This run uses the IHP SG13G2 PDK with a modified .lib file. The gates' delay, capacitance and power values were changed, so the results differ from those of the original IHP SG13G2. The other PDK files (.lef, .gds, wire RC) are unchanged.

**src/rtl/song_sequencer.sv**
```systemverilog
// Song-selection and playback sequencer: debounced next/prev/play buttons, wrap/saturate
// song index, load/enable/idle engine handshake, auto-advance and BCD display digits.
// Optional hold-to-repeat on next/prev is enabled by defining HOLD_REPEAT_EN.
module song_sequencer #(
  parameter int unsigned NUM_SONGS       = 8,
  parameter int unsigned SONG_W          = 4,
  parameter int unsigned DEBOUNCE_CYCLES = 200000,
  parameter int unsigned WRAP            = 1,
  parameter int unsigned AUTO_ADVANCE    = 1,
  parameter int unsigned REPEAT_CYCLES   = 5000000
) (
  input  logic              clk,
  input  logic              reset,
  input  logic              btn_next,
  input  logic              btn_prev,
  input  logic              btn_play,
  input  logic              song_done,
  input  logic              engine_idle,
  output logic [SONG_W-1:0] song_number,
  output logic              load_pulse,
  output logic              play_en,
  output logic              busy,
  output logic [3:0]        bcd_tens,
  output logic [3:0]        bcd_ones
);

  localparam int unsigned DB_W = $clog2(DEBOUNCE_CYCLES + 1);
  localparam logic [SONG_W-1:0] LAST_IDX = SONG_W'(NUM_SONGS - 1);

  if (NUM_SONGS < 2 || NUM_SONGS > 99 || (64'd1 << SONG_W) < 64'(NUM_SONGS) ||
      DEBOUNCE_CYCLES < 1 || REPEAT_CYCLES < 1) begin : g_bad_params
    $error("song_sequencer: illegal parameter combination");
  end

  typedef enum logic [1:0] {
    ST_STOPPED,
    ST_LOADING,
    ST_PLAYING,
    ST_DRAINING
  } state_t;

  // Button bit order: 0 = next, 1 = prev, 2 = play
  logic [2:0]      btn_raw;
  logic [2:0]      sync1, sync2, deb, ev;
  logic [DB_W-1:0] db_cnt [3];
  logic [2:0]      flip_c, rise_c, rpt_fire_c;

  assign btn_raw = {btn_play, btn_prev, btn_next};

  always_comb begin
    flip_c = '0;
    rise_c = '0;
    for (int i = 0; i < 3; i++) begin
      flip_c[i] = (sync2[i] != deb[i]) && (db_cnt[i] == DB_W'(DEBOUNCE_CYCLES - 1));
      rise_c[i] = flip_c[i] && sync2[i];
    end
  end

  // Synchroniser, debounce counters and one-cycle button events
  always_ff @(posedge clk or posedge reset) begin
    if (reset) begin
      sync1 <= '0;
      sync2 <= '0;
      deb   <= '0;
      ev    <= '0;
      for (int i = 0; i < 3; i++) db_cnt[i] <= '0;
    end else begin
      sync1 <= btn_raw;
      sync2 <= sync1;
      ev    <= rise_c | rpt_fire_c;
      for (int i = 0; i < 3; i++) begin
        if (flip_c[i]) begin
          deb[i]    <= sync2[i];
          db_cnt[i] <= '0;
        end else if (sync2[i] != deb[i]) begin
          db_cnt[i] <= db_cnt[i] + DB_W'(1);
        end else begin
          db_cnt[i] <= '0;
        end
      end
    end
  end

`ifdef HOLD_REPEAT_EN
  localparam int unsigned RPT_W = $clog2(REPEAT_CYCLES + 1);
  logic [RPT_W-1:0] rpt_cnt [2];

  always_comb begin
    rpt_fire_c = '0;
    for (int i = 0; i < 2; i++)
      rpt_fire_c[i] = deb[i] && (rpt_cnt[i] == RPT_W'(REPEAT_CYCLES - 1));
  end

  // Hold-repeat counters run while the debounced level is high
  always_ff @(posedge clk or posedge reset) begin
    if (reset) begin
      for (int i = 0; i < 2; i++) rpt_cnt[i] <= '0;
    end else begin
      for (int i = 0; i < 2; i++)
        rpt_cnt[i] <= (!deb[i] || rpt_fire_c[i]) ? '0 : rpt_cnt[i] + RPT_W'(1);
    end
  end
`else
  assign rpt_fire_c = '0;
`endif

  state_t            state_q, state_n;
  logic              restart_q, restart_n;
  logic [SONG_W-1:0] idx_n, inc_idx, dec_idx, nav_idx;
  logic              nav_next, nav_prev, can_inc, can_dec, nav_change;
  logic [6:0]        bcd_val;
  logic [3:0]        tens_c, ones_c;

  // Next-state, restart flag and index update
  always_comb begin
    state_n    = state_q;
    restart_n  = restart_q;
    idx_n      = song_number;
    nav_next   = ev[0] & ~ev[1];
    nav_prev   = ev[1] & ~ev[0];
    inc_idx    = (song_number == LAST_IDX) ? '0 : song_number + SONG_W'(1);
    dec_idx    = (song_number == '0) ? LAST_IDX : song_number - SONG_W'(1);
    can_inc    = (WRAP != 0) || (song_number != LAST_IDX);
    can_dec    = (WRAP != 0) || (song_number != '0);
    nav_change = (nav_next && can_inc) || (nav_prev && can_dec);
    nav_idx    = nav_next ? inc_idx : dec_idx;

    case (state_q)
      ST_STOPPED: begin
        if (ev[2]) state_n = ST_LOADING;
        else if (nav_change) idx_n = nav_idx;
      end
      ST_LOADING: state_n = ST_PLAYING;
      ST_PLAYING: begin
        if (ev[2]) begin
          restart_n = 1'b0;
          state_n   = ST_DRAINING;
        end else if (nav_change) begin
          idx_n     = nav_idx;
          restart_n = 1'b1;
          state_n   = ST_DRAINING;
        end else if (song_done) begin
          if ((AUTO_ADVANCE != 0) && can_inc) begin
            idx_n     = inc_idx;
            restart_n = 1'b1;
          end else begin
            restart_n = 1'b0;
          end
          state_n = ST_DRAINING;
        end
      end
      ST_DRAINING: begin
        if (ev[2]) restart_n = ~restart_q;
        if (nav_change) idx_n = nav_idx;
        if (engine_idle) state_n = restart_n ? ST_LOADING : ST_STOPPED;
      end
      default: state_n = ST_STOPPED;
    endcase
  end

  // Display digits of song_number+1 by comparing against multiples of ten
  always_comb begin
    bcd_val = 7'(song_number) + 7'd1;
    tens_c  = '0;
    ones_c  = 4'(bcd_val);
    for (int t = 1; t < 10; t++) begin
      if (bcd_val >= 7'(10 * t)) begin
        tens_c = 4'(t);
        ones_c = 4'(bcd_val - 7'(10 * t));
      end
    end
  end

  always_ff @(posedge clk or posedge reset) begin
    if (reset) begin
      state_q     <= ST_STOPPED;
      restart_q   <= 1'b0;
      song_number <= '0;
      load_pulse  <= 1'b0;
      play_en     <= 1'b0;
      busy        <= 1'b0;
      bcd_tens    <= 4'd0;
      bcd_ones    <= 4'd1;
    end else begin
      state_q     <= state_n;
      restart_q   <= restart_n;
      song_number <= idx_n;
      load_pulse  <= (state_n == ST_LOADING);
      play_en     <= (state_n == ST_PLAYING);
      busy        <= (state_n == ST_LOADING) || (state_n == ST_DRAINING);
      bcd_tens    <= tens_c;
      bcd_ones    <= ones_c;
    end
  end

endmodule

```
**config.mk**
```make
export PLATFORM = ihp-sg13g2
export DESIGN_NAME = song_sequencer
export DESIGN_NICKNAME = d
export VERILOG_FILES = /design/src/rtl/song_sequencer.sv
export SDC_FILE = /design/constraint.sdc
export NUM_CORES = 1
export LEC_CHECK = 0
export ABC_AREA = 0
export BUFFER_PORTS_ARGS = -buffer_cell sg13g2_buf_2
export CAP_MARGIN = 15
export CORE_MARGIN = 20
export CORE_UTILIZATION = 54
export DETAILED_ROUTE_END_ITERATION = 8
export GPL_TIMING_DRIVEN = 0
export HOLD_SLACK_MARGIN = 0.08
export LIB_FILES = /design/modified/sg13g2_stdcell_typ_1p20V_25C.lib
export PLACE_DENSITY = 0.89
export SYNTH_ARGS = -nofsm -noshare
export SYNTH_HDL_FRONTEND = slang
export SYNTH_SLANG_ARGS = --single-unit
```
**constraint.sdc**
```tcl
create_clock -name clk -period 0.92 [get_ports clk]
set_input_delay 0.276 -clock clk [delete_from_list [all_inputs] [get_ports clk]]
set_output_delay 0.276 -clock clk [all_outputs]
set_load 0.03 [all_outputs]
```
**ihp-sg13g2_excerpts/config.mk**
```make
# Excerpt of ihp-sg13g2/config.mk
# The design's config.mk overrides what is set with ?=.
export DONT_USE_CELLS += \
sg13g2_lgcp_1 \
sg13g2_sighold \
sg13g2_slgcp_1 \
sg13g2_dfrbp_2
export IO_PLACER_V ?= Metal2
export IO_PLACER_H ?= Metal3
export MIN_ROUTING_LAYER    ?= Metal2
export MAX_ROUTING_LAYER    ?= Metal5
```
**ihp-sg13g2_excerpts/tech.lef**
```lef
# Excerpt of ihp-sg13g2/lef/sg13g2_tech.lef
LAYER Metal2
  TYPE ROUTING ;
  DIRECTION VERTICAL ;
  PITCH 0.48 ;
  WIDTH 0.20 ;
END Metal2
LAYER Metal3
  TYPE ROUTING ;
  DIRECTION HORIZONTAL ;
  PITCH 0.42 ;
  WIDTH 0.20 ;
END Metal3
LAYER Metal4
  TYPE ROUTING ;
  DIRECTION VERTICAL ;
  PITCH 0.48 ;
  WIDTH 0.20 ;
END Metal4
LAYER Metal5
  TYPE ROUTING ;
  DIRECTION HORIZONTAL ;
  PITCH 0.42 ;
  WIDTH 0.20 ;
END Metal5
# Excerpt of ihp-sg13g2/lef/sg13g2_stdcell.lef
SITE CoreSite
  CLASS CORE ;
  SIZE 0.48 BY 3.78 ;
END CoreSite
```
**ihp-sg13g2_excerpts/setRC.tcl**
```tcl
# Excerpt of ihp-sg13g2/setRC.tcl
# Resistance in kohm and capacitance in pF, per um of wire. Final timing uses extracted values instead.
set_layer_rc -layer Metal2 -resistance 2.53519E-03 -capacitance 1.69121E-04
set_layer_rc -layer Metal3 -resistance 1.54329E-03 -capacitance 1.82832E-04
set_layer_rc -layer Metal4 -resistance 6.31424E-04 -capacitance 1.66454E-04
set_layer_rc -layer Metal5 -resistance 6.84051E-04 -capacitance 8.57431E-05
set_wire_rc -signal -resistance 2.07259E-03 -capacitance 1.73072E-04
set_wire_rc -clock -resistance 2.48603E-03 -capacitance 1.44812E-04
```
**ihp-sg13g2_excerpts/modified/cells.lib**
```liberty
/* modified .lib: these are not the original PDK's values */
/* Excerpt of the modified library that the flow read. Cells: for some kinds of gate, the type with
   the most instances after synthesis of run 1. It also covers part of the worst setup path after
   layout of run 1. Delay tables are given for some arcs of that path, cut to the rows and columns
   near its slews and loads. Of an arc's conditions, only those that set its delay on the path are
   kept. Further tables are examples, with their first few index points only. Everything else is
   left out. */
/* /design/modified/sg13g2_stdcell_typ_1p20V_25C.lib (modified) */
library (sg13g2_stdcell_typ_1p20V_25C) {
  delay_model : table_lookup;
  capacitive_load_unit (1,pf);
  leakage_power_unit : "1pW";
  time_unit : "1ns";
  voltage_unit : "1V";
  nom_voltage : 1.2;
  power_lut_template (POWER_7x7ds1) {
    variable_1 : input_transition_time;
    variable_2 : total_output_net_capacitance;
  }
  lu_table_template (TIMING_DELAY_7x7ds1) {
    variable_1 : input_net_transition;
    variable_2 : total_output_net_capacitance;
  }
  power_lut_template (passive_POWER_7x1ds1) {
    variable_1 : input_transition_time;
  }
  cell (sg13g2_a21oi_1) {
    area : 9.072;
    cell_leakage_power : 144.241;
    pin (Y) {
      direction : "output";
      function : "!((A1*A2)+B1)";
      timing () {
        related_pin : "A1";
        timing_sense : negative_unate;
        timing_type : combinational;
        cell_rise (TIMING_DELAY_7x7ds1) {
          index_1 ("0.0186, 0.0966");
          index_2 ("0.001, 0.0234, 0.039");
          values ( \
            "0.0281461, 0.107222, 0.161242", \
            "0.0435887, 0.126697, 0.180971" \
          );
        }
      }
    }
    pin (A1) {
      direction : "input";
      capacitance : 0.00235086;
    }
    pin (A2) {
      direction : "input";
      capacitance : 0.0023786;
    }
    pin (B1) {
      direction : "input";
      capacitance : 0.00224507;
    }
  }
  cell (sg13g2_and4_1) {
    area : 14.5152;
    cell_leakage_power : 206.596;
    pin (X) {
      direction : "output";
      function : "(A*B*C*D)";
      timing () {
        related_pin : "A";
        timing_sense : positive_unate;
        timing_type : combinational;
        cell_rise (TIMING_DELAY_7x7ds1) {
          index_1 ("0.0186, 0.0966");
          index_2 ("0.001, 0.0234");
          values ( \
            "0.0659941, 0.114057", \
            "0.0834388, 0.1319" \
          );
        }
      }
    }
    pin (A) {
      direction : "input";
      capacitance : 0.00213279;
    }
    pin (B) {
      direction : "input";
      capacitance : 0.00224621;
    }
    pin (C) {
      direction : "input";
      capacitance : 0.00224207;
    }
    pin (D) {
      direction : "input";
      capacitance : 0.00224924;
    }
  }
  cell (sg13g2_buf_1) {
    area : 7.2576;
    cell_leakage_power : 268.07;
    pin (X) {
      direction : "output";
      function : "A";
      timing () {
        related_pin : "A";
        timing_sense : positive_unate;
        timing_type : combinational;
        cell_rise (TIMING_DELAY_7x7ds1) {
          index_1 ("0.0186, 0.0966");
          index_2 ("0.0234, 0.039");
          values ( \
            "0.0853331, 0.117579", \
            "0.110429, 0.142727" \
          );
        }
      }
    }
    pin (A) {
      direction : "input";
      capacitance : 0.00153911;
    }
  }
  cell (sg13g2_dfrbpq_1) {
    area : 48.9888;
    cell_leakage_power : 1051.66;
    pin (Q) {
      direction : "output";
      function : "IQ";
      timing () {
        related_pin : "CLK";
        timing_sense : non_unate;
        timing_type : rising_edge;
        cell_rise (TIMING_DELAY_7x7ds1) {
          index_1 ("0.0186, 0.0966");
          index_2 ("0.001, 0.0234");
          values ( \
            "0.117234, 0.166167", \
            "0.145412, 0.194776" \
          );
        }
      }
    }
    pin (CLK) {
      direction : "input";
      capacitance : 0.00193878;
      internal_power () {
        rise_power (passive_POWER_7x1ds1) {
          index_1 ("0.0186, 0.0966");
          values ( \
            "0.00640714, 0.00618309" \
          );
        }
      }
    }
    pin (D) {
      direction : "input";
      capacitance : 0.000993734;
    }
    pin (RESET_B) {
      direction : "input";
      capacitance : 0.00356066;
    }
    ff (IQ,IQN) {
      clear : "RESET_B'";
      clocked_on : "CLK";
      next_state : "D";
    }
  }
  cell (sg13g2_inv_1) {
    area : 5.4432;
    cell_leakage_power : 153.728;
    pin (Y) {
      direction : "output";
      function : "!(A)";
      timing () {
        related_pin : "A";
        timing_sense : negative_unate;
        timing_type : combinational;
        cell_rise (TIMING_DELAY_7x7ds1) {
          index_1 ("0.0186, 0.0966");
          index_2 ("0.001, 0.0234");
          values ( \
            "0.0100767, 0.0415995", \
            "0.0195184, 0.0624157" \
          );
        }
      }
    }
    pin (A) {
      direction : "input";
      capacitance : 0.00223661;
    }
  }
  cell (sg13g2_nand3_1) {
    area : 9.072;
    cell_leakage_power : 160.42;
    pin (Y) {
      direction : "output";
      function : "!(A*B*C)";
    }
    pin (A) {
      direction : "input";
      capacitance : 0.00227502;
    }
    pin (B) {
      direction : "input";
      capacitance : 0.0023775;
    }
    pin (C) {
      direction : "input";
      capacitance : 0.00235354;
    }
  }
  cell (sg13g2_nand4_1) {
    area : 10.8864;
    pin (Y) {
      direction : "output";
      function : "!(A*B*C*D)";
      timing () {
        related_pin : "D";
        timing_sense : negative_unate;
        timing_type : combinational;
        cell_fall (TIMING_DELAY_7x7ds1) {
          index_1 ("0.0186, 0.0966");
          index_2 ("0.001, 0.0234, 0.039");
          values ( \
            "0.0730015, 0.229583, 0.337426", \
            "0.0957387, 0.255187, 0.363348" \
          );
        }
      }
    }
    pin (A) {
      direction : "input";
      capacitance : 0.00226811;
    }
    pin (B) {
      direction : "input";
      capacitance : 0.00237817;
    }
    pin (C) {
      direction : "input";
      capacitance : 0.00239297;
    }
    pin (D) {
      direction : "input";
      capacitance : 0.00236948;
    }
  }
  cell (sg13g2_nor2_1) {
    area : 7.2576;
    cell_leakage_power : 152.579;
    pin (Y) {
      direction : "output";
      function : "!(A+B)";
      internal_power () {
        related_pin : "B";
        rise_power (POWER_7x7ds1) {
          index_1 ("0.0186, 0.0966, 0.174");
          index_2 ("0.001, 0.0234, 0.039");
          values ( \
            "0.00182498, 0.00216632, 0.00216837", \
            "0.00175682, 0.00195938, 0.0019884", \
            "0.00188272, 0.00194131, 0.00195686" \
          );
        }
      }
    }
    pin (A) {
      direction : "input";
      capacitance : 0.00273661;
    }
    pin (B) {
      direction : "input";
      capacitance : 0.00262715;
    }
  }
  cell (sg13g2_nor3_2) {
    area : 16.3296;
    pin (Y) {
      direction : "output";
      function : "!(A+B+C)";
      timing () {
        related_pin : "B";
        timing_sense : negative_unate;
        timing_type : combinational;
        cell_rise (TIMING_DELAY_7x7ds1) {
          index_1 ("0.0966, 0.174");
          index_2 ("0.001, 0.0468");
          values ( \
            "0.0624705, 0.208942", \
            "0.0726635, 0.227272" \
          );
        }
      }
    }
    pin (A) {
      direction : "input";
      capacitance : 0.00518372;
    }
    pin (B) {
      direction : "input";
      capacitance : 0.00517662;
    }
    pin (C) {
      direction : "input";
      capacitance : 0.00501466;
    }
  }
  cell (sg13g2_o21ai_1) {
    area : 9.072;
    cell_leakage_power : 339.395;
    pin (Y) {
      direction : "output";
      function : "!((A1+A2)*B1)";
      timing () {
        related_pin : "A1";
        timing_sense : negative_unate;
        timing_type : combinational;
        cell_rise (TIMING_DELAY_7x7ds1) {
          index_1 ("0.0186, 0.0966, 0.174");
          index_2 ("0.001, 0.0234");
          values ( \
            "0.0521364, 0.174429", \
            "0.0743717, 0.199705", \
            "0.0888295, 0.221337" \
          );
        }
      }
    }
    pin (A1) {
      direction : "input";
      capacitance : 0.00279839;
    }
    pin (A2) {
      direction : "input";
      capacitance : 0.0027727;
    }
    pin (B1) {
      direction : "input";
      capacitance : 0.00266399;
    }
  }
  cell (sg13g2_or3_1) {
    area : 12.7008;
    cell_leakage_power : 287.738;
    pin (X) {
      direction : "output";
      function : "(A+B+C)";
      timing () {
        related_pin : "A";
        timing_sense : positive_unate;
        timing_type : combinational;
        cell_rise (TIMING_DELAY_7x7ds1) {
          index_1 ("0.0186, 0.0966, 0.174");
          index_2 ("0.001, 0.0234, 0.039");
          values ( \
            "0.040025, 0.0819621, 0.109062", \
            "0.065374, 0.107556, 0.134631", \
            "0.0826082, 0.125467, 0.152519" \
          );
        }
      }
    }
    pin (A) {
      direction : "input";
      capacitance : 0.00241263;
    }
    pin (B) {
      direction : "input";
      capacitance : 0.0023507;
    }
    pin (C) {
      direction : "input";
      capacitance : 0.00223486;
    }
  }
  cell (sg13g2_tielo) {
    area : 7.2576;
    cell_leakage_power : 75.7809;
    pin (L_LO) {
      direction : "output";
      function : "0";
    }
  }
  cell (sg13g2_xor2_1) {
    area : 14.5152;
    cell_leakage_power : 378.875;
    pin (X) {
      direction : "output";
      function : "(A^B)";
      timing () {
        related_pin : "B";
        timing_sense : positive_unate;
        timing_type : combinational;
        when : "!A";
        cell_fall (TIMING_DELAY_7x7ds1) {
          index_1 ("0.0186, 0.0966");
          index_2 ("0.001, 0.0234");
          values ( \
            "0.0542462, 0.0950569", \
            "0.0751593, 0.116938" \
          );
        }
      }
      internal_power () {
        related_pin : "B";
        rise_power (POWER_7x7ds1) {
          index_1 ("0.0186, 0.0966");
          index_2 ("0.001, 0.0234, 0.039");
          values ( \
            "0.00415607, 0.00391118, 0.00378458", \
            "0.00374849, 0.00371602, 0.00363422" \
          );
        }
      }
    }
    pin (A) {
      direction : "input";
      capacitance : 0.0042515;
    }
    pin (B) {
      direction : "input";
      capacitance : 0.00380035;
    }
  }
}
```
The following results are with the modified .lib, not the original.
The excerpt's cells in the synthesized netlist of run 1
{ "synth_cells_by_type": {"columns": ["lib_cell", "count", "area_um2"], "rows": [
  ["dfrbpq_1", 80, 3919.1],
  ["nor2_1", 64, 464.5],
  ["xor2_1", 32, 464.5],
  ["nand3_1", 21, 190.5],
  ["inv_1", 21, 114.3],
  ["nand4_1", 13, 141.5],
  ["a21oi_1", 9, 81.6],
  ["buf_1", 9, 65.3],
  ["o21ai_1", 8, 72.6],
  ["nor3_2", 4, 65.3],
  ["and4_1", 2, 29.0],
  ["or3_1", 1, 12.7],
  ["tielo", 1, 7.3],
  ["other types (14)", 97, 1070.5],
  ["total", 362, 6698.8]
]} }

Cell delays on the worst setup path of the routed design of run 1
Loads are pin plus wire capacitance. Wire resistance can move a delay away from a plain table lookup.
{ "layout_launch": {"kind": "register -> register", "launch_clk_at_ns": 0.2049} }
{ "layout_arcs": {"columns": ["lib_cell", "pins", "edge_in_out", "wire_delay_in_ns", "in_slew_ns", "fanout", "load_cap_pF", "cell_delay_ns", "out_arrival_ns"], "rows": [
  ["dfrbpq_1", "CLK->Q", "rise->rise", 0.0000, 0.0191, 5, 0.0193, 0.1572, 0.3621],
  ["nand4_1", "B->Y", "rise->fall", 0.0002, 0.0643, 2, 0.0107, 0.1453, 0.5075],
  ["nor3_2", "B->Y", "fall->rise", 0.0002, 0.1333, 2, 0.0092, 0.0943, 0.6020],
  ["buf_1", "A->X", "rise->rise", 0.0002, 0.0731, 8, 0.0287, 0.1137, 0.7159],
  ["nand4_1", "D->Y", "rise->fall", 0.0001, 0.0910, 1, 0.0050, 0.1223, 0.8383],
  ["xor2_1", "B->X", "fall->fall", 0.0000, 0.0818, 1, 0.0057, 0.0799, 0.9182],
  ["nor2_2", "B->Y", "fall->rise", 0.0000, 0.0415, 1, 0.0026, 0.0295, 0.9478]
]} }
{ "layout_capture": {"arrival_time_ns": 0.9478, "required_ns": 1.0405, "setup_slack_ns": 0.0927} }

The following results are with the modified .lib, not the original.
==> results of run 1 <==
how the worst max path moves through the flow:
stage                          from               endpoint  slack, ns  cells past startpoint
5_1_grt        db_cnt[36]$_DFF_PP0_   db_cnt[49]$_DFF_PP0_      0.002                      6
3_5_place_dp   db_cnt[20]$_DFF_PP0_   db_cnt[24]$_DFF_PP0_       0.03                      6
2_1_floorplan                 reset  bcd_ones[0]$_DFF_PP1_       0.04                      1
4_1_cts        db_cnt[20]$_DFF_PP0_   db_cnt[24]$_DFF_PP0_       0.03                      6
3_3_place_gp                  reset   db_cnt[10]$_DFF_PP0_      -0.20                      2
6_report       db_cnt[37]$_DFF_PP0_   db_cnt[49]$_DFF_PP0_       0.09                      6
worst max-delay path, cell delays in order, from the launching register on:
cell and delay, ns:
dfrbpq_1 0.16, nand4_1 0.15, nor3_2 0.09, buf_1 0.11, nand4_1 0.12, xor2_1 0.08
nor2_2 0.03
report_power, final:
group / internal [mW] / total [mW] / switching (mW)
registers: 2.95 / 3.03 / 0.0809
logic: 0.254 / 0.843 / 0.589
clock network: 0.867 / 1.52 / 0.652
logic make-up (layout without fill, tap and decap cells):
kind of cell,after synthesis,after routing,synth area share
compound gates,18,18,0.0249
xor+xnor,59,59,0.128
buf+inv,33,88,0.0309
flops,80,80,0.585
other cells,1,3,0.00108
simple gates,171,171,0.230
through the flow:
stage | setup TNS, ns | instances
6_report | 0 | 419
5_1_grt | 0 | 419
4_1_cts | 0 | 418
3_5_place_dp | 0 | 401
3_3_place_gp | -15.79 | 382
2_1_floorplan | 0 | 364
cell type report:
class	count	area [um2]
Fill cell	546	4320
Buffer	12	92.5
Inverter	21	114
Tie cell	3	21.8
Sequential cell	80	3920
Multi-Input combinational cell	248	2570
Clock buffer	17	392
Timing Repair Buffer	38	310
state kept, by name, summed over array words and instances (netlist names), 2 cells and up:
signal and cells:
sync1 3, song_number 4, bcd_ones 4, state_q 2, sync2 3, deb 3, db_cnt 54, ev 3
metal layers:
layer | global-route usage | up-vias | share of wire
Metal4 | 0.00158 | 2 | 0.041
Metal2 | 0.152 | 1167 | 0.55
Metal1 | - | 1366 | -
Metal3 | 0.0857 | 81 | 0.41
Metal5 | 0 | - | 0.00087
cells in the final DEF, fill, tap and decap left out:
cell type  instances
o21ai_1            8
xor2_1            32
or3_1              1
buf_1             28
nand3_1           21
and2_1             2
and3_1             2
nand2b_1           8
nor2_2             2
nand3b_1           2
nor3_2             4
buf_4              1
inv_1             21
a21oi_1            9
nand2b_2           2
nor3_1            10
dfrbpq_1          80
and4_1             2
xnor2_1           27
nand4_1           13
nor2_1            64
buf_8             16
a21o_1             1
nor4_1             6
nand2_1           21
tielo              3
nor4_2             3
buf_2             22
nor2b_1            8
==> impl_results.md, run 1 <==
* Clk sinks at 80
* Max-fanout violation count at 1
* Fraction of layout cells with a size suffix above 1 at 0.119
* Area grow syn2layout at 10.7%
* Post-CTS Hold Buffers at 0
* DRC Markers at 0
* Post-CTS sizing at 0
* Detail Route Antenna Nets at 0
* RR Endpoint: db_cnt[49]$_DFF_PP0_
* Failing checks: fanout limit
* WL/cell at 21.9 um
* Fin crit share at 0.899
* Detailed-router iteration count before antenna repair at 4
* Synth Register Bits at 80
* Worst Hold Slack at 0.134 ns
* # Max-Cap Violations at 0
* Die area at 0.0229 mm2
* Setup-failing EPs final at 0
* Largest net degree at the start of global routing at 17
* Worst reg2reg setup slack at slightly above 0.09 ns
* Worst Hold Depth at 1
* Clock slew at reported path FFs at roughly 0.02 ns
* Commonest cells post-synth: dfrbpq_1, nor2_1, xor2_1
* Fmax at 1210 MHz
* Area leader, netlist: dfrbpq_1
* Outcome: finished with violations
* Area contributors post-synth: dfrbpq_1, nor2_1, xor2_1
* Metal4 routed WL at 376 um
* Hold Crit Class: input pin to flop
* Crit Path Class: flop to flop
* RSZ-0062 raised after global routing: no
* H-tree depth at 4
* N_diodes at 0
* Skew-Pair Late Insertion Delay at 0.21 ns
* GRT overflow at 0
* Max-slew headroom at 0.922
* Slew Viols, Final at 0
* Top-count cell post-synth: dfrbpq_1
* Total Power at 5.39 mW
* Hold Crit Start: btn_play
* Setup Buffers After CTS at 0
* Worst r2r path cells at 6
* Routed WL at between 9000 and 10000 um
* Hold Path Sink: sync1[2]$_DFF_PP0_
* FF-to-FF Start: db_cnt[37]$_DFF_PP0_
* Clock Skew at 0.00336 ns
* First-pass GRT wire length at ~16000 um
* Die X at about 150 um
* DRT Metal2 WL at between 5000 and 6000 um
* CTS Buffer Depth at 2
* Starting Density at 0.571
* Metal3 wire length at ~3700 um
* Post-layout util at 0.632
* Synth Instances at approximately 360
* Post-DR vias/cell at 6.24
* Worst Path Required at 1.04 ns
* Top_reg_cell synth: dfrbpq_1
* Worst vdd ir at about 0.0084 V
* PortBufs at 18
* Max Fanout on Critical Path at 8
* Die H at approximately 150 um
* GRT Util Overall at 0.0576
* GPL Wtd Cong at ~0.51
* CTS Buf Count at 17
* Pwr Density at 727 mW/mm2
* Leak at about 480 nW
* Sequential area share after synthesis at 0.585
* Placed cell area at between 0.007 and 0.008 mm2
* Startpoint type of the worst setup path: flop
* Final Hold Fails at 0
* Worst EP arrival at approximately 0.95 ns
* # Taps at 0
* Syn. warnings at 1
* DP HPWL at around 7000 um
* Num rows at 28
* Number of global-route vias before repair at roughly 2700
* Core ar. at about 0.012 mm2
* Worst setup margin at around 0.093 ns
* Yosys top cell area share at 0.585
* Mean cell area of the mapped netlist at 18.5 um2
* Final #Nets at 428
* Measured slew at the worst slew-check pin at between 0.15 and 0.2 ns
* DRT iter0 DRCs at 158
* Design area at roughly 0.0074 mm2
* CTS root buf: buf_4
* CTS tree: done
* Count of unique library cells instantiated by Yosys at 27
* IO Pins at 22
* Synthesized cell area at roughly 0.0067 mm2
* Worst Setup End Kind: flop
* Min Tclk post-route at 0.827 ns
* Initial antenna violation count at 0
* Dpl ws at 0.0305 ns
* Via count at around 2600
Power figures use the tool's default switching activity.
==> run 2: changes to the inputs <==
Settings changed: CORE_UTILIZATION 54 to 50, PLACE_DENSITY 0.89 to 0.84.
The following results are with the modified .lib, not the original.
==> run 2 against run 1 <==
Compared with the run above: the run still ends with fanout limit unresolved; utilization down 4.5 points; sequential power about the same; die area up 5.9%; global-route usage down 0.43 points; non-clock buffer count down 1; register-to-register slack better by 0.02 ns; critical path type unchanged; critical endpoint is now db_cnt[53]$_DFF_PP0_; largest cell class unchanged; highest routed layer is now Metal4.
==> impl_results.md, run 2 (synthesized netlist as in run 1, its figures left out) <==
* Outcome: finished with violations
* Failing checks: fanout limit
* Slew Viols, Final at 0
* Total Power at between 5 and 6 mW
* Largest net degree at the start of global routing at 17
* Die X at ~160 um
* Pwr Density at 724 mW/mm2
* Most common cell after layout, fill and taps aside: dfrbpq_1
* Starting Density at 0.530
* Largest register FFs at 54
* Detailed-router iteration count before antenna repair at 4
* # Max-Cap Violations at 0
* IO Pins at 22
* Number of global-route vias before repair at ~2400
* Hold Path Sink: sync1[2]$_DFF_PP0_
* Worst vdd ir at ~0.0077 V
* Initial antenna violation count at 0
* Max Fanout on Critical Path at 8
* CTS tree: done
* Via count at between 2000 and 3000
* Crit Path Class: flop to flop
* Setup-failing EPs final at 0
* DRC Markers at 0
* FF-to-FF Start: db_cnt[38]$_DFF_PP0_
* Num rows at 29
* DP HPWL at between 6000 and 7000 um
* Worst Setup End Kind: flop
* GPL Wtd Cong at 0.478
* Commonest cells after routing, fill and taps aside: dfrbpq_1, nor2_1, xor2_1
* Routed WL at roughly 9000 um
* RSZ-0062 raised after global routing: no
* Worst Hold Slack at between 0.1 and 0.15 ns
* Measured slew at the worst slew-check pin at just under 0.2 ns
* Share of power burned in registers at 0.562
* Final Hold Fails at 0
* Detail Route Antenna Nets at 0
* Worst Path Required at 1.04 ns
* # Taps at 0
* Worst Hold Depth at 1
* Clock Skew at around 0.0034 ns
* Clk network pwr share at 0.281
* Fraction of layout cells with a size suffix above 1 at 0.122
* PortBufs at 18
* First-pass GRT wire length at 14600 um
* RR Endpoint: db_cnt[53]$_DFF_PP0_
* Clock slew at reported path FFs at 0.02 ns
* Startpoint type of the worst setup path: flop
* Fmax at about 1200 MHz
* N_diodes at 0
* Die area at 0.0243 mm2
* Largest Register: db_cnt
* Hold Crit Class: input pin to flop
* CTS Buffer Depth at 2
* Max-fanout violation count at 1
* Min Tclk post-route at 0.809 ns
* Worst reg2reg setup slack at between 0.1 and 0.15 ns
* CTS root buf: buf_4
* Max-slew headroom at 0.921
* Grt peak-use layer: Metal2
* Worst r2r path cells at 6
* Area grow syn2layout at 10.7%
* Worst EP arrival at approximately 0.92 ns
* Biggest regs: db_cnt (54), bcd_ones (4), song_number (4)
* Skew-Pair Late Insertion Delay at 0.20 ns
* Metal4 Track Usage GR at 0.000381
* GRT Util Overall at 0.0533
* Core ar. at ~0.013 mm2
* Switch Pwr at 1.30 mW
* WL/cell at roughly 22 um
* Leak at about 550 nW
* GRT overflow at 0
* Power Internal at 4.07 mW
* Placed cell area at 0.00701 mm2
* Routing usage on Metal2 at 0.141
* Final #Nets at about 430
* Logic pwr share at 0.157
* H-tree depth at 4
* DRT iter0 DRCs at between 100 and 150
* Design area at around 0.0074 mm2
* Switch share at 0.243
* CTS Buf Count at 17
* Clk sinks at 80
* Die H at 156 um
* Hold Crit Start: btn_play
* Post-DR vias/cell at between 6 and 7
* Metal3 GRT Util at 0.0790
* Fin crit share at 0.880
[run 2: how the worst max path moves through the flow]
stage,start,endpoint,cells after the start
6_report,db_cnt[38]$_DFF_PP0_,db_cnt[53]$_DFF_PP0_,6
5_1_grt,db_cnt[0]$_DFF_PP0_,db_cnt[16]$_DFF_PP0_,6
4_1_cts,db_cnt[26]$_DFF_PP0_,db_cnt[28]$_DFF_PP0_,5
3_5_place_dp,reset,db_cnt[20]$_DFF_PP0_,6
3_3_place_gp,reset,song_number[3]$_DFFE_PP0P_,2
2_1_floorplan,reset,bcd_ones[0]$_DFF_PP1_,1
[run 2: metrics by stage]
stage	utilization	TNS [ns]	setup slack (ns)	instances
3_3_place_gp	0.545	-16.60	-0.217	382
5_1_grt	0.587	0	0.0398	418
6_report	0.587	0	0.111	418
4_1_cts	0.586	0	0.0502	417
2_1_floorplan	-	0	0.0400	364
3_5_place_dp	0.555	-0.933	-0.0431	400
[run 2: final cells by class]
type / instances / area (um2)
clock buffers: 17 / 392
inverters: 21 / 114
repair buffers: 37 / 303
flip-flops and latches: 80 / 3920
fillers: 629 / 5210
multi-input cells: 248 / 2570
tie cells: 3 / 21.8
plain buffers: 12 / 92.5
[run 2: repair_timing]
| item | in CTS | in global routing |
|---|---|---|
| hold buffers | 0 | 0 |
| setup buffers | 0 | 1 |
| gates resized for setup | 0 | 1 |
| setup endpoints to repair | 0 | 13 |
[run 2: layer usage]
layer	vias to the layer above	routed length, um	part of all wire
Metal5	-	0	0
Metal4	0	198	0.022
Metal3	44	3780	0.42
Metal2	1114	5040	0.56
Metal1	1358	-	-
[run 2: worst max-delay path, stage by stage (launching register included)]
cell      delay (ns)
dfrbpq_1        0.15
nand4_1         0.14
nor3_2          0.08
buf_1           0.11
nand4_1         0.12
xnor2_1         0.08
nor2_2          0.03
[run 2: power by group through the flow]
stage | logic [mW] | registers (mW) | clock network, mW
2_1_floorplan | 0.403 | 3.20 | 0
3_3_place_gp | 0.785 | 3.03 | 0
3_5_place_dp | 0.848 | 3.03 | 0
4_1_cts | 0.854 | 3.02 | 1.56
5_1_grt | 0.926 | 3.04 | 1.66
6_report | 0.845 | 3.02 | 1.51
==> run 3: changes to the inputs <==
Settings changed: PLACE_DENSITY 0.84 to 0.81.
Clock period 0.92 ns to 0.8 ns, I/O delays scaled along.
The following results are with the modified .lib, not the original.
==> run 3 against run 2 <==
Compared with the run above: the flow still finishes with violations (fanout limit); setup slack lost 0.10 ns; power grew 15%; sequential share of layout area shrank 1.6 points; utilization grew 1.9 points; non-clock buffer count grew 25; global-route usage grew 0.079 points; critical path type unchanged; highest routed layer is now Metal5; fmax grew 2.6%; routed wire length grew 5.8%; critical path depth grew 3; sequential power grew 15%; die area is the same.
==> impl_results.md, run 3 (synthesized netlist as in run 1, its figures left out) <==
* Outcome: finished with violations
* Failing checks: fanout limit
* PortBufs at 18
* DP HPWL at approximately 6700 um
* Clk network pwr share at 0.282
* Largest net degree at the start of global routing at 17
* Largest register FFs at 54
* Logic pwr share at 0.156
* Max-fanout violation count at 1
* GPL Wtd Cong at about 0.47
* Detailed-router iteration count before antenna repair at 6
* Hold Crit Class: flop to flop
* WP buf/inv at 4
* Die X at 156 um
* # Taps at 0
* Setup-failing EPs final at 0
* WL/cell at between 20 and 25 um
* Pwr Density at between 800 and 900 mW/mm2
* # Max-Cap Violations at 0
* CTS Buffer Depth at 2
* Leak at between 500 and 600 nW
* Fraction of layout cells with a size suffix above 1 at 0.135
* H-tree depth at 4
* Detail Route Antenna Nets at 0
* Number of global-route vias before repair at about 2500
* Worst Path Required at between 0.9 and 1 ns
* CP dominant cell by count: buf_1
* Slew Viols, Final at 0
* DRT iter0 DRCs at 179
* CP max stage delay at approximately 0.14 ns
* Routed WL at roughly 9500 um
* Slowest stage cell, crit path: dfrbpq_2
* Final #Nets at 452
* DRC Markers at 0
* Area grow syn2layout at 14.2%
* Max Fanout on Critical Path at 5
* GRT overflow at 0
* Worst setup margin at roughly 0.011 ns
* IO Pins at 22
* Max-slew headroom at 0.940
* Fmax at ~1300 MHz
* Final Hold Fails at 0
* CP cell instances: nand4_1, buf_2, buf_1, nor3_2, buf_1, buf_1, nand2_1, xor2_1, nor2_1
* Power Internal at 4.69 mW
* Die H at around 160 um
* Clk sinks at 80
* Largest delay contributor family on the critical path: buffers and inverters
* Most common cell after layout, fill and taps aside: dfrbpq_1
* Fill cells at just over 600
* Switch Pwr at ~1.5 mW
* Skew-Pair Late Insertion Delay at 0.20 ns
* Fin crit share at 0.986
* Clock slew at reported path FFs at about 0.02 ns
* DRT Metal2 WL at 5470 um
* GRT Util Overall at 0.0541
* Switch share at 0.242
* N_diodes at 0
* First-pass GRT wire length at 15000 um
* Commonest cells after routing, fill and taps aside: dfrbpq_1, nor2_1, buf_1
* Worst Setup End Kind: flop
* Min Tclk post-route at 0.789 ns
* Via count at between 2000 and 3000
* Final TNS setup at 0 ns
* Crit Path Class: flop to flop
* Biggest regs: db_cnt (54), bcd_ones (4), song_number (4)
* Measured slew at the worst slew-check pin at around 0.15 ns
* CTS Buf Count at 17
* Initial antenna violation count at 0
* Dpl ws at -0.0499 ns
* Largest Register: db_cnt
* CTS root buf: buf_4
* Total Power at 6.18 mW
* Share of power burned in registers at 0.562
* Worst EP arrival at between 0.9 and 1 ns
* Metal3 wire length at 3840 um
* CTS tree: done
* Num rows at 29
* Post-DR vias/cell at between 6 and 7
* Die area at around 0.024 mm2
* Core ar. at 0.0126 mm2
* Clock Skew at ~0.0024 ns
* Metal4 routed WL at between 200 and 250 um
* Starting Density at 0.530
* Startpoint type of the worst setup path: flop
* Worst vdd ir at about 0.0099 V
## run 3: cell types whose count changed in the layout (fill, tap and decap cells not counted)
cell,before,now
nand2b_1,7,8
nand2b_2,3,2
nand2_1,21,20
dfrbpq_2,0,3
buf_8,16,17
buf_2,22,26
dfrbpq_1,80,77
inv_2,0,1
dlygate4sd3_1,0,3
nand2_2,0,1
inv_1,21,20
buf_1,27,44
## run 3: worst register-to-register path: cells and delay by family, from the launching register on
family	cells	stage delay, ns
AND/OR/NAND/NOR	4	0.23
flip-flops	1	0.14
XOR/XNOR	1	0.07
buffers and inverters	4	0.27
## run 3: timing repair
item                                    in CTS  in global routing
gates resized for setup                      1                  6
endpoints found under the hold margin        0                  3
pin swaps                                    2                 15
endpoints found under the setup margin      18                 24
setup buffers                                5                 18
hold buffers                                 0                  3
## run 3: final cells by class
| class | count | area (um2) | share of cell area |
|---|---|---|---|
| timing repair buffer | 62 | 535 | 0.0700 |
| clock buffer | 17 | 392 | 0.0512 |
| inverter | 21 | 116 | 0.0152 |
| tie | 3 | 21.8 | 0.00285 |
| buffer | 12 | 92.5 | 0.0121 |
| multi-input combinational | 248 | 2570 | 0.336 |
| sequential | 80 | 3920 | 0.513 |
## run 3: per-stage QoR
stage                      util  instances  hold WS (ns)  instance area, um2
after detailed placement  0.555        400         0.137                7010
after global routing      0.606        443         0.143                7650
after floorplan               -        364         0.136                6720
final                     0.606        443         0.141                7650
after global placement    0.545        382         0.137                6880
after CTS                 0.590        422        0.0888                7440
## run 3: final timing paths
kind / start / to / slack [ns] / cells past startpoint
min in group asynchronous: reset / db_cnt[35]$_DFF_PP0_ / 0.38 / 4
setup / recovery: db_cnt[18]$_DFF_PP0_ / db_cnt[28]$_DFF_PP0_ / 0.01 / 9
max in group asynchronous: reset / db_cnt[18]$_DFF_PP0_ / 0.24 / 5
hold reg to reg: sync1[1]$_DFF_PP0_ / sync2[1]$_DFF_PP0_ / 0.14 / 0
setup reg to reg: db_cnt[18]$_DFF_PP0_ / db_cnt[28]$_DFF_PP0_ / 0.01 / 9
hold / removal: sync1[1]$_DFF_PP0_ / sync2[1]$_DFF_PP0_ / 0.14 / 0
## run 3: per-layer routing
layer,global-route usage,part of all wire,vias up
Metal5,0,0.00073,-
Metal4,0,0.022,4
Metal3,0.0795,0.40,52
Metal2,0.145,0.57,1193
Metal1,-,-,1412
## run 3: power by group through the flow
stage / combinational [mW] / clock, mW / sequential [mW]
global route: 1.07 / 1.91 / 3.49
global placement: 0.901 / 0 / 3.48
CTS: 0.967 / 1.80 / 3.47
floorplan: 0.463 / 0 / 3.68
finish: 0.964 / 1.75 / 3.47
detailed placement: 0.956 / 0 / 3.49
